[config.mk]
export PLATFORM = ihp-sg13g2
export DESIGN_NAME = decryption_demux
export DESIGN_NICKNAME = d
export VERILOG_FILES = /design/src/rtl/decryption_demux.sv
export SDC_FILE = /design/constraint.sdc
export NUM_CORES = 1
export LEC_CHECK = 0
export BUFFER_PORTS_ARGS = -buffer_cell sg13g2_buf_2
export CORE_MARGIN = 25
export CORE_UTILIZATION = 25
export CTS_CLUSTER_DIAMETER = 30
export DETAILED_ROUTE_END_ITERATION = 7
export GPL_TIMING_DRIVEN = 0
export PLACE_DENSITY_LB_ADDON = 0.05
export SETUP_SLACK_MARGIN = 0.5
export SYNTH_ARGS = -nofsm -noshare
export SYNTH_HDL_FRONTEND = slang
export SYNTH_SLANG_ARGS = --single-unit
[constraint.sdc]
create_clock -name clk -period 1 [get_ports clk]
set_input_delay 0.1 -clock clk [delete_from_list [all_inputs] [get_ports clk]]
set_output_delay 0.1 -clock clk [all_outputs]
set_load 0.01 [all_outputs]
[src/rtl/decryption_demux.sv]
// Word-to-byte front end: serialises 32-bit ciphertext words MSB-first onto a shared
// byte bus and steers them to one of three decryption engines via a one-hot valid.
module decryption_demux #(
  parameter int MST_DWIDTH = 32,
  parameter int SYS_DWIDTH = 8
) (
  input  logic                  clk,
  input  logic                  rst_n,
  input  logic [1:0]            select,
  input  logic [MST_DWIDTH-1:0] data_i,
  input  logic                  valid_i,
  output logic                  ready_o,
  input  logic [2:0]            busy_i,
  output logic [SYS_DWIDTH-1:0] data_o,
  output logic [2:0]            valid_o
);

  typedef enum logic {
    IDLE,
    SEND
  } state_t;

  state_t                  state;
  logic [1:0]              idx;
  logic [MST_DWIDTH-1:0]   word_q;
  logic [1:0]              sel_q;
  logic                    sel_busy;

  // Only the engine the word is routed to can stall the stream.
  always_comb begin
    sel_busy = 1'b0;
    case (sel_q)
      2'd0:    sel_busy = busy_i[0];
      2'd1:    sel_busy = busy_i[1];
      2'd2:    sel_busy = busy_i[2];
      default: sel_busy = 1'b0;
    endcase
  end

  always_ff @(posedge clk or negedge rst_n) begin
    if (!rst_n) begin
      state   <= IDLE;
      idx     <= 2'd0;
      word_q  <= '0;
      sel_q   <= 2'd0;
      ready_o <= 1'b1;
      data_o  <= '0;
      valid_o <= 3'b000;
    end else begin
      case (state)
        IDLE: begin
          valid_o <= 3'b000;
          // A select of 3 names no engine, so that word is consumed and dropped.
          if (valid_i && ready_o && (select != 2'd3)) begin
            word_q  <= data_i;
            sel_q   <= select;
            idx     <= 2'd0;
            state   <= SEND;
            ready_o <= 1'b0;
          end
        end
        SEND: begin
          if (sel_busy) begin
            valid_o <= 3'b000;
          end else begin
            // The word register shifts left so its top byte is always the next to send.
            data_o  <= word_q[MST_DWIDTH-1 -: SYS_DWIDTH];
            word_q  <= word_q << SYS_DWIDTH;
            valid_o <= 3'b001 << sel_q;
            idx     <= idx + 2'd1;
            if (idx == 2'd3) begin
              state   <= IDLE;
              ready_o <= 1'b1;
            end
          end
        end
        default: begin
          state   <= IDLE;
          ready_o <= 1'b1;
          valid_o <= 3'b000;
        end
      endcase
    end
  end

endmodule

; After elaboration in Yosys (flattened, before gate mapping)
; Cells that the tools add are included.
[totals]
output_inout_bits = 12
regBits = 49
input_bits = 40
[classes]
add_sub_neg = 1
reduce_logical = 7
n_bitwise = 2
muxes = 17
eq_ne = 7
shifts = 1
[op_table]
columns = operator, count
row1 = 2-to-1 mux 32 bit, 2
row2 = case mux 32 bit (2 select lines), 1
row3 = 2-to-1 mux 1 bit, 6
row4 = "inequality test 2 bit, second input constant", 3
row5 = case mux 3 bit (2 select lines), 1
row6 = AND reduction 2 bit, 3
row7 = "equality test 2 bit, second input constant", 2
row8 = 2-to-1 mux 2 bit, 2
row9 = case mux 1 bit (2 select lines), 2
row10 = case mux 2 bit (2 select lines), 1
row11 = 2-to-1 mux 3 bit, 1
row12 = case mux 1 bit (3 select lines), 1
row13 = AND reduction 3 bit, 1
row14 = "<< shifter 1 x 2 -> 3 bit, first input constant", 1
row15 = "adder 2 x 1 -> 2 bit, second input constant", 1
row16 = "equality test 2 x 1 -> 1 bit, second input constant", 1
row17 = logical AND 1 bit, 2
row18 = zero test 2 bit, 1
row19 = "inequality test 2 x 1 -> 1 bit, second input constant", 1
row20 = inverter 1 bit, 2

; Depth between registers and ports, before layout
; Gate-level depths: netlist of run 1.
[logic_depth]
word_depth = 4
mapped_depth = 6

; Least setup slack after synthesis of run 1
; Ideal clock, no wire load.
[synth_timing]
path_kind = register to register
start = reg sel_q[1]
end = reg data_o[6]
required_ps = 878
n_path_buf = 1
setup_time_ps = 122
synth_period_minus_slack_ps = 1088
t_arrival_ps = 966
stages_incl_launch_ff = 6
slack_ps = -88
cell_sequence = dfrbpq_1 mux2_1 mux2_2 nor2_2 buf_8 mux2_1
[synth_between]
elab_chain_len = 4
word_cells_on_any_way = 6
[synth_rtl]
columns = item, line_no
row1 = start: declaration, 26  ; logic [1:0] sel_q;
row2 = start signal: assignment, 56  ; sel_q <= select;
row3 = "equality test 2 bit, or another cell as far along", 32  ; case (sel_q)
row4 = case mux 1 bit (3 select lines) *, 32
row5 = inverter 1 bit (no source line) *, n/a
row6 = AND reduction 2 bit (no source line) *, n/a
row7 = end signal: assignment, 67  ; data_o <= word_q[MST_DWIDTH-1 -: SYS_DWIDTH];
row8 = end: declaration, 14  ; output logic [SYS_DWIDTH-1:0] data_o,
; Every way passes the cells marked *; elsewhere a longest branch is shown, timed or not.
; A chain may end at the register's enable or synchronous reset.

; Final worst setup path of run 1
[layout_timing]
start = reg sel_q[1]
end = reg word_q[28]
[layout_between]
elab_chain_len = 4
word_cells_on_any_way = 6
[layout_rtl]
columns = item, line_no
row1 = "equality test 2 bit, or another cell as far along", 32
row2 = case mux 1 bit (3 select lines) *, 32
row3 = inequality test 2 bit (no source line) *, n/a
row4 = AND reduction 2 bit (no source line) *, n/a
row5 = end signal: assignment, 55  ; word_q <= data_i;
row6 = end signal: assignment, 68  ; word_q <= word_q << SYS_DWIDTH;
row7 = end: declaration, 25  ; logic [MST_DWIDTH-1:0] word_q;
; Marked as above.

==> impl_metrics.json, run 1 <==
{
  "status": "finished with violations",
  "violations": "setup timing",
  "synthDistinctLibCells": 23,
  "wl_metal2_mm": 5.35,
  "grt_max_degree": 9,
  "place_congestion": 0.500,
  "overflow": 0,
  "core_area_um2": 17700,
  "cts.path.max_buffers": 2,
  "period_needed_ns": 1.23,
  "finalClockSkew_ns": 0.00624,
  "numCtsBuffers": 9,
  "period_share": 1.23,
  "grt_pass1_vias": 2008,
  "dp_slack_ns": -0.746,
  "num_vias": 1719,
  "whs_ns": 0.0264,
  "clk_latency_ns": 0.23,
  "drc": 0,
  "startpoint_type": "register",
  "drt_wl_total_mm": 10.2,
  "drtPass1Iterations": 4,
  "powerDensity_nw_per_um2": 1380,
  "hold_class": "primary input to register",
  "antenna_found_initial": 0,
  "grt_usage": 0.0430,
  "yosys-top-cells-area": "dfrbpq_1 (53%), mux2_1 (33%), nand2_1 (3.2%), o21ai_1 (2.0%), buf_8 (1.6%)",
  "syn-mean-instance-area_um2": 23.4,
  "route.metal4.wl_um": 136,
  "postSynthCellCount": 193,
  "p_leak_nw": 773,
  "r2r_end": "word_q[28]",
  "crit_start": "sel_q[1]",
  "synth_top_flop_cell": "dfrbpq_1",
  "reg2reg_depth": 9,
  "grt_pass1_wl_mm": 15.4,
  "drive_gt1_frac": 0.333,
  "rsz0062_at_grt": "true",
  "placementRows": 35,
  "yosys_register_bits": 49,
  "nets": 347,
  "rrSetupSlack_ns": -0.23,
  "critPathArrivalTime_ns": 1.35,
  "fin_util": 0.338,
  "synthesis.area_um2": 4520,
  "drv_fanout": 0,
  "crit_fanout": 8,
  "ir_drop_v": 0.0165,
  "synth.net_count": 233,
  "yosysTopAreaCell": "dfrbpq_1",
  "endpoint_kind": "register",
  "endpoint": "word_q[28]",
  "crit_required_ns": 1.12,
  "hold_viol_final": 0,
  "metal3_length_mm": 4.73,
  "timing.fmax_ghz": 0.814,
  "critical_path_class": "register to register",
  "diodes": 0,
  "tightest_slew_ns": 0.159,
  "io_pins": 52,
  "setup_violations": 47,
  "yosysSeqAreaShare": 0.531,
  "dieWidth_um": 184,
  "path_clk_slew_ns": 0.05,
  "final_cell_mix": "mux2_1 (82), buf_2 (60), dfrbpq_1 (46), buf_1 (31), nand2_1 (19)",
  "dieArea_um2": 34000,
  "dpl.hpwl_mm": 7.91,
  "port_buffers": 51,
  "relSlewSlack": 0.936,
  "fin_ws_ns": -0.228,
  "drt-initial-drc-count": 54,
  "drv_cap": 0,
  "synth_top_area_share": 0.531,
  "final_common_cell": "mux2_1",
  "cts_num_sinks": 49,
  "power_mw": 8.27,
  "syn2layout_area_growth_pct": 32.6,
  "cts_tree": "built",
  "ctsRootBufferMaster": "buf_4",
  "viasPerCell": 5.51,
  "die_h_um": 184,
  "tapCellCount": 0,
  "initial_core_util": 0.255,
  "rr_startpoint": "sel_q[1]",
  "ant_nets": 0,
  "h-tree-depth": 3,
  "ys_warn_count": 1,
  "maxSlewViolCount": 0,
  "wl_per_cell_um": 32.7
}
-- state kept, by name, summed over array words and instances, names as in the netlist --
name     cells
word_q      32
sel_q        2
ready_o      1
valid_o      3
data_o       8
state        1
idx          2
-- area by class of cell --
class,count,area (µm²)
multi-input cells,130,1940
repair buffers,103,1220
clock inverters,7,38.1
fillers,1160,11700
flip-flops and latches,49,2410
plain buffers,11,232
inverters,3,27.2
clock buffers,9,131
-- critical path, cell delays in order (launching register included) --
cell      delay (ns)
dfrbpq_2        0.20
mux2_1          0.15
mux2_2          0.15
buf_8           0.09
buf_16          0.07
buf_16          0.07
buf_16          0.07
buf_1           0.07
mux2_1          0.12
mux2_1          0.11
-- cells in the mapped netlist (2+ instances only) --
| library cell | count |
|---|---|
| mux2_1 | 82 |
| dfrbpq_1 | 49 |
| nand2_1 | 20 |
| o21ai_1 | 10 |
| buf_1 | 4 |
| buf_8 | 3 |
| inv_1 | 3 |
| nor3_1 | 3 |
| a22oi_1 | 2 |
| and3_1 | 2 |
| buf_2 | 2 |
| nor2b_1 | 2 |
-- through the flow --
step / instances / setup TNS (ns) / instance area (µm²)
6_report: 312 / -6.22 / 5990
3_5_place_dp: 264 / -21.29 / 5190
3_3_place_gp: 244 / -7.36 / 5050
5_1_grt: 312 / -9.13 / 5990
4_1_cts: 301 / -6.66 / 5820
2_1_floorplan: 193 / -0.593 / 4590
-- layer usage --
| layer | GRT usage | part of all wire |
|---|---|---|
| Metal5 | 0 | 0 |
| Metal4 | 0 | 0.013 |
| Metal3 | 0.0742 | 0.46 |
| Metal2 | 0.100 | 0.52 |
-- worst min path at each step --
stage	start	to	slack [ns]	depth (start not counted)
floorplan	select[0]	sel_q[0]	0.19	2
global placement	data_i[7]	word_q[7]	0.26	3
detailed placement	data_i[1]	word_q[1]	0.26	3
CTS	data_i[1]	word_q[1]	0.004	3
global route	data_i[2]	word_q[2]	0.002	3
finish	data_i[2]	word_q[2]	0.03	3
-- power breakdown --
part / total, mW / internal (mW) / switching (mW)
sequential: 3.83 / 3.59 / 0.243
combinational: 3.61 / 2.41 / 1.19
clock: 0.827 / 0.354 / 0.473
-- kinds of logic (layout without fill, tap and decap cells) --
family	after synthesis	after routing	share of synthesized area
DFF	49	49	0.531
and+or+nand+nor	34	34	0.0643
buffers and inverters	14	133	0.0430
muxes	83	83	0.334
AOI/OAI and AO/OA	13	13	0.0277
-- repair_timing --
item / in CTS / in global routing
hold buffers: 0 / 2
hold endpoints to repair: 0 / 2
pin swaps: 11 / 3
gates resized for setup: 48 / 7
endpoints found under the setup margin: 98 / 69
setup buffers: 21 / 9
No activity file was read; power rests on OpenSTA's default activity.
==> run 2, diff against run 1 <==
--- a/config.mk
+++ b/config.mk
@@ -5,9 +5,10 @@
 export SDC_FILE = /design/constraint.sdc
 export NUM_CORES = 1
 export LEC_CHECK = 0
+export ABC_AREA = 0
 export BUFFER_PORTS_ARGS = -buffer_cell sg13g2_buf_2
-export CORE_MARGIN = 25
 export CORE_UTILIZATION = 25
+export CTS_BUF_LIST = sg13g2_buf_8
 export CTS_CLUSTER_DIAMETER = 30
 export DETAILED_ROUTE_END_ITERATION = 7
 export GPL_TIMING_DRIVEN = 0
==> run 2 against run 1 <==
Compared with the run above:
- the flow still finishes with violations (setup timing)
- wire length is 7.8% lower
- cell count is 2.9% lower
- maximum frequency is 2.5% higher
- total power is 2.9% higher
- worst setup slack better by 0.030 ns
- critical path type unchanged
- highest routed layer unchanged
==> impl_metrics.json, run 2 (synthesis results as in run 1) <==
{
  "timing.fmax_ghz": 0.835,
  "crit_fanout": 8,
  "register_area_um2": 2410,
  "power_mw": 8.50,
  "whs_ns": 0.0842,
  "antenna_found_initial": 0,
  "drive_gt1_frac": 0.356,
  "worstHoldStart": "data_i[0]",
  "ctsRootBufferMaster": "buf_8",
  "period_share": 1.20,
  "startpoint_type": "register",
  "final_cell_mix": "mux2_1 (82), buf_2 (61), dfrbpq_1 (44), buf_1 (21)",
  "grt_usage": 0.0474,
  "path_clk_slew_ns": 0.03,
  "critical_path_class": "register to register",
  "port_buffers": 51,
  "period_needed_ns": 1.20,
  "tightest_slew_ns": 0.159,
  "drc": 0,
  "placementRows": 35,
  "clk_latency_ns": 0.17,
  "fin_area_um2": 5970,
  "tns_ns": -5.61,
  "drv_fanout": 0,
  "ir_drop_v": 0.00766,
  "rsz0062_at_grt": "true",
  "rr_startpoint": "sel_q[1]",
  "fin_ws_ns": -0.198,
  "min_to": "word_q[0]",
  "grt_pass1_vias": 2001,
  "drt_wl_total_mm": 9.42,
  "rrSetupSlack_ns": -0.20,
  "multi_input_area_um2": 1930,
  "nets": 338,
  "tapCellCount": 0,
  "core_area_um2": 17700,
  "final_common_cell": "mux2_1",
  "postCtsHoldBufs": 0,
  "overflow": 0,
  "powerDensity_nw_per_um2": 1430,
  "drtPass1Iterations": 4,
  "initial_core_util": 0.255,
  "placed_area_um2": 5190,
  "r2r_end": "data_o[7]",
  "grt_max_degree": 9,
  "dpl.hpwl_mm": 7.25,
  "num_vias": 1660,
  "hold_viol_final": 0,
  "ant_nets": 0,
  "grt_pass1_wl_mm": 14.3,
  "largest_reg_flops": 32,
  "critPathArrivalTime_ns": 1.26,
  "maxSlewViolCount": 0,
  "dp_slack_ns": -0.748,
  "numCtsBuffers": 9,
  "io_pins": 52,
  "largest-register": "word_q",
  "cts_tree": "built",
  "endpoint_kind": "register",
  "whs_path_depth": 3,
  "syn2layout_area_growth_pct": 32.1,
  "hold_class": "primary input to register",
  "finalClockSkew_ns": 0.00235,
  "reg2reg_depth": 8,
  "relSlewSlack": 0.936,
  "drt-initial-drc-count": 72,
  "violations": "setup timing",
  "drv_cap": 0,
  "cts.path.max_buffers": 2,
  "crit_required_ns": 1.06,
  "viasPerCell": 5.48,
  "dieArea_um2": 28700,
  "dieWidth_um": 169,
  "p_leak_nw": 775,
  "place_congestion": 0.490,
  "largestRegisters": "word_q: 32 flops, data_o: 8 flops, valid_o: 3 flops",
  "cts_num_sinks": 49,
  "die_h_um": 169,
  "status": "finished with violations",
  "setup_violations": 47,
  "num-fill-cells": 1158,
  "h-tree-depth": 3,
  "diodes": 0,
  "wl_per_cell_um": 31.1
}
## run 2: changes by cell type in the layout (fill, tap and decap cells not counted), sizes merged
| cell | delta |
|---|---|
| buf | -7 |
| dlygate4sd3 | -2 |
## run 2: per-stage QoR
step	util	instances
floorplan	-	193
global placement	0.285	244
detailed placement	0.293	263
CTS	0.333	299
global route	0.337	303
finish	0.337	303
## run 2: cell type report
cell class / count / area share
flip-flops and latches: 49 / 0.404
multi-input cells: 130 / 0.324
repair buffers: 94 / 0.187
plain buffers: 11 / 0.0389
clock buffers: 9 / 0.0356
clock inverters: 7 / 0.00638
inverters: 3 / 0.00456
## run 2: timing repair
action | in CTS | in global routing
pin swaps | 3 | 2
setup buffers | 20 | 4
gates resized for setup | 52 | 6
cloned | 0 | 0
endpoints found under the setup margin | 105 | 77
## run 2: how the worst max path moves through the flow
stage	slack, ns	start	end	depth (start not counted)
after floorplan	-0.07	sel_q[1]	data_o[6]	5
final	-0.20	sel_q[1]	data_o[7]	8
after global routing	-0.26	sel_q[1]	data_o[7]	8
after global placement	-0.25	sel_q[1]	data_o[6]	5
after detailed placement	-0.75	sel_q[1]	data_o[7]	8
after CTS	-0.22	sel_q[1]	data_o[7]	8
## run 2: power breakdown
part | internal, mW | switching, mW | total (mW)
logic | 2.30 | 1.13 | 3.42
clock network | 0.684 | 0.529 | 1.21
registers | 3.61 | 0.256 | 3.87
total | 6.59 | 1.91 | 8.50
## run 2: critical path, cell delays in order, from the launching register on
cell      delay [ns]
dfrbpq_2        0.19
mux2_1          0.15
mux2_2          0.15
buf_8           0.09
buf_16          0.07
buf_16          0.07
buf_16          0.07
nand2b_2        0.14
mux2_1          0.14
## run 2: routing by layer
metal,wire length (µm),GRT usage,vias up
Metal2,4890,0.112,707
Metal5,0,0,-
Metal1,-,-,943
Metal4,104,0,0
Metal3,4420,0.0805,10
==> run 3, diff against run 2 <==
--- a/config.mk
+++ b/config.mk
@@ -7,12 +7,15 @@
 export LEC_CHECK = 0
 export ABC_AREA = 0
 export BUFFER_PORTS_ARGS = -buffer_cell sg13g2_buf_2
+export CELL_PAD_IN_SITES_DETAIL_PLACEMENT = 1
+export CELL_PAD_IN_SITES_GLOBAL_PLACEMENT = 2
 export CORE_UTILIZATION = 25
 export CTS_BUF_LIST = sg13g2_buf_8
 export CTS_CLUSTER_DIAMETER = 30
 export DETAILED_ROUTE_END_ITERATION = 7
 export GPL_TIMING_DRIVEN = 0
 export PLACE_DENSITY_LB_ADDON = 0.05
+export RECOVER_POWER = 100
 export SETUP_SLACK_MARGIN = 0.5
 export SYNTH_ARGS = -nofsm -noshare
 export SYNTH_HDL_FRONTEND = slang
==> run 3 against run 2 <==
Compared with the run above:
- the run still ends with setup timing unresolved
- clock skew is essentially flat
- core utilization grew 0.12 points
- total power grew 1.0%
- clock power is essentially flat
- first-iteration DRC count is the same
- die area is the same
- non-clock buffer count grew 11
- register-to-register slack lost 0.02 ns
- global-route usage grew 0.30 points
- critical path type unchanged
- critical endpoint unchanged
==> impl_metrics.json, run 3 (synthesis results as in run 1) <==
{
  "placementRows": 35,
  "p_clk_frac": 0.141,
  "timing.fmax_ghz": 0.824,
  "cp_top_family": "multiplexers",
  "hold_viol_final": 0,
  "core_area_um2": 17700,
  "dieWidth_um": 169,
  "ir_drop_v": 0.0143,
  "overflow": 0,
  "setup_violations": 47,
  "numCtsBuffers": 9,
  "status": "finished with violations",
  "crit_fanout": 8,
  "grt_usage": 0.0504,
  "period_needed_ns": 1.21,
  "final_cell_mix": "mux2_1 (82), buf_2 (50), buf_1 (47), dfrbpq_1 (47)",
  "slowest_stage": "dfrbpq_2",
  "largestRegisters": "word_q: 32 flops, data_o: 8 flops, valid_o: 3 flops",
  "viasPerCell": 5.54,
  "p_comb_frac": 0.411,
  "crit_required_ns": 1.06,
  "h-tree-depth": 3,
  "fin_ws_ns": -0.214,
  "final_common_cell": "mux2_1",
  "cts_num_sinks": 49,
  "io_pins": 52,
  "powerDensity_nw_per_um2": 1430,
  "period_share": 1.21,
  "wl_per_cell_um": 32.2,
  "tightest_slew_ns": 0.267,
  "drt-initial-drc-count": 72,
  "p_leak_nw": 758,
  "diodes": 0,
  "slowest_delay_ns": 0.19,
  "finalClockSkew_ns": 0.00217,
  "cts_tree": "built",
  "worstPathCellList": "mux2_1 -> mux2_2 -> buf_8 -> buf_16 -> buf_16 -> buf_16 -> nand2b_2 -> mux2_1",
  "tapCellCount": 0,
  "critPathArrivalTime_ns": 1.27,
  "drv_cap": 0,
  "drive_gt1_frac": 0.280,
  "critPathBufInv": 4,
  "port_buffers": 51,
  "drtPass1Iterations": 4,
  "maxSlewViolCount": 0,
  "endpoint_kind": "register",
  "relSlewSlack": 0.894,
  "antenna_found_initial": 0,
  "clk_latency_ns": 0.17,
  "hold_class": "primary input to register",
  "drt_wl_total_mm": 10.1,
  "switchingPower_mw": 1.97,
  "dieArea_um2": 28700,
  "intPower_mw": 6.62,
  "path_clk_slew_ns": 0.03,
  "place_congestion": 0.482,
  "power_mw": 8.59,
  "drv_fanout": 0,
  "num_vias": 1738,
  "largest_reg_flops": 32,
  "seqPwrFrac": 0.448,
  "grt_max_degree": 9,
  "critical_path_class": "register to register",
  "die_h_um": 169,
  "ctsRootBufferMaster": "buf_8",
  "initial_core_util": 0.255,
  "rsz0062_at_grt": "true",
  "drc": 0,
  "violations": "setup timing",
  "grt_pass1_vias": 2032,
  "dpl.hpwl_mm": 7.67,
  "switching_share": 0.229,
  "startpoint_type": "register",
  "largest-register": "word_q",
  "grt_pass1_wl_mm": 15.4,
  "fin_util": 0.338,
  "syn2layout_area_growth_pct": 32.6,
  "cts.path.max_buffers": 2,
  "nets": 349,
  "num-fill-cells": 1209,
  "ant_nets": 0,
  "cp_common_cell": "buf_16"
}
[run 3: tightest hold or removal path, cell delays in order]
cell	delay, ns
buf_2	0.06
nand2_1	0.03
o21ai_1	0.04
[run 3: cell type report]
cell class / instances / area (µm²) / share of cell area
plain buffers: 11 / 232 / 0.0388
clock buffers: 9 / 212 / 0.0354
clock inverters: 7 / 38.1 / 0.00636
inverters: 3 / 27.2 / 0.00454
multi-input cells: 130 / 1930 / 0.322
flip-flops and latches: 49 / 2400 / 0.401
repair buffers: 105 / 1140 / 0.191
[run 3: path summary, 6_finish.rpt]
kind | cells after the start | slack, ns | endpoint | from
setup / recovery | 8 | -0.21 | data_o[7] | sel_q[1]
hold / removal | 3 | 0.08 | word_q[6] | data_i[6]
max in group asynchronous | 3 | 0.34 | data_o[6] | rst_n
hold reg to reg | 1 | 0.30 | valid_o[0] | sel_q[0]
setup reg to reg | 8 | -0.21 | data_o[7] | sel_q[1]
min in group asynchronous | 2 | 0.33 | word_q[8] | rst_n
[run 3: power groups by stage]
stage,combinational (mW),clock (mW),sequential (mW)
global route,3.85,1.32,3.91
finish,3.53,1.21,3.85
floorplan,1.99,0,3.86
global placement,2.61,0,3.91
CTS,3.38,1.26,3.86
detailed placement,2.74,0,3.91
[run 3: routing by layer]
metal / up-vias / wire length [µm] / global-route usage
Metal5: - / 0 / 0
Metal4: 0 / 2 / 0
Metal3: 2 / 4780 / 0.0838
Metal2: 769 / 5330 / 0.121
Metal1: 967 / - / -
[run 3: timing repair]
item / in CTS / in global routing
endpoints found under the hold margin: 0 / 0
setup buffers: 22 / 12
pin swaps: 3 / 11
gates resized for setup: 45 / 10
hold buffers: 0 / 0
endpoints found under the setup margin: 98 / 65
[run 3: metrics by stage]
step                instances  setup slack, ns  setup TNS, ns  area, µm²  hold WS, ns
detailed placement        264           -0.813         -22.94       5190        0.266
floorplan                 193          -0.0653         -0.593       4590        0.193
finish                    314           -0.214          -7.42       5990       0.0842
CTS                       302           -0.236          -6.65       5870       0.0723
global placement          244           -0.263          -7.48       5050        0.264
global route              314           -0.284         -10.48       5990       0.0733
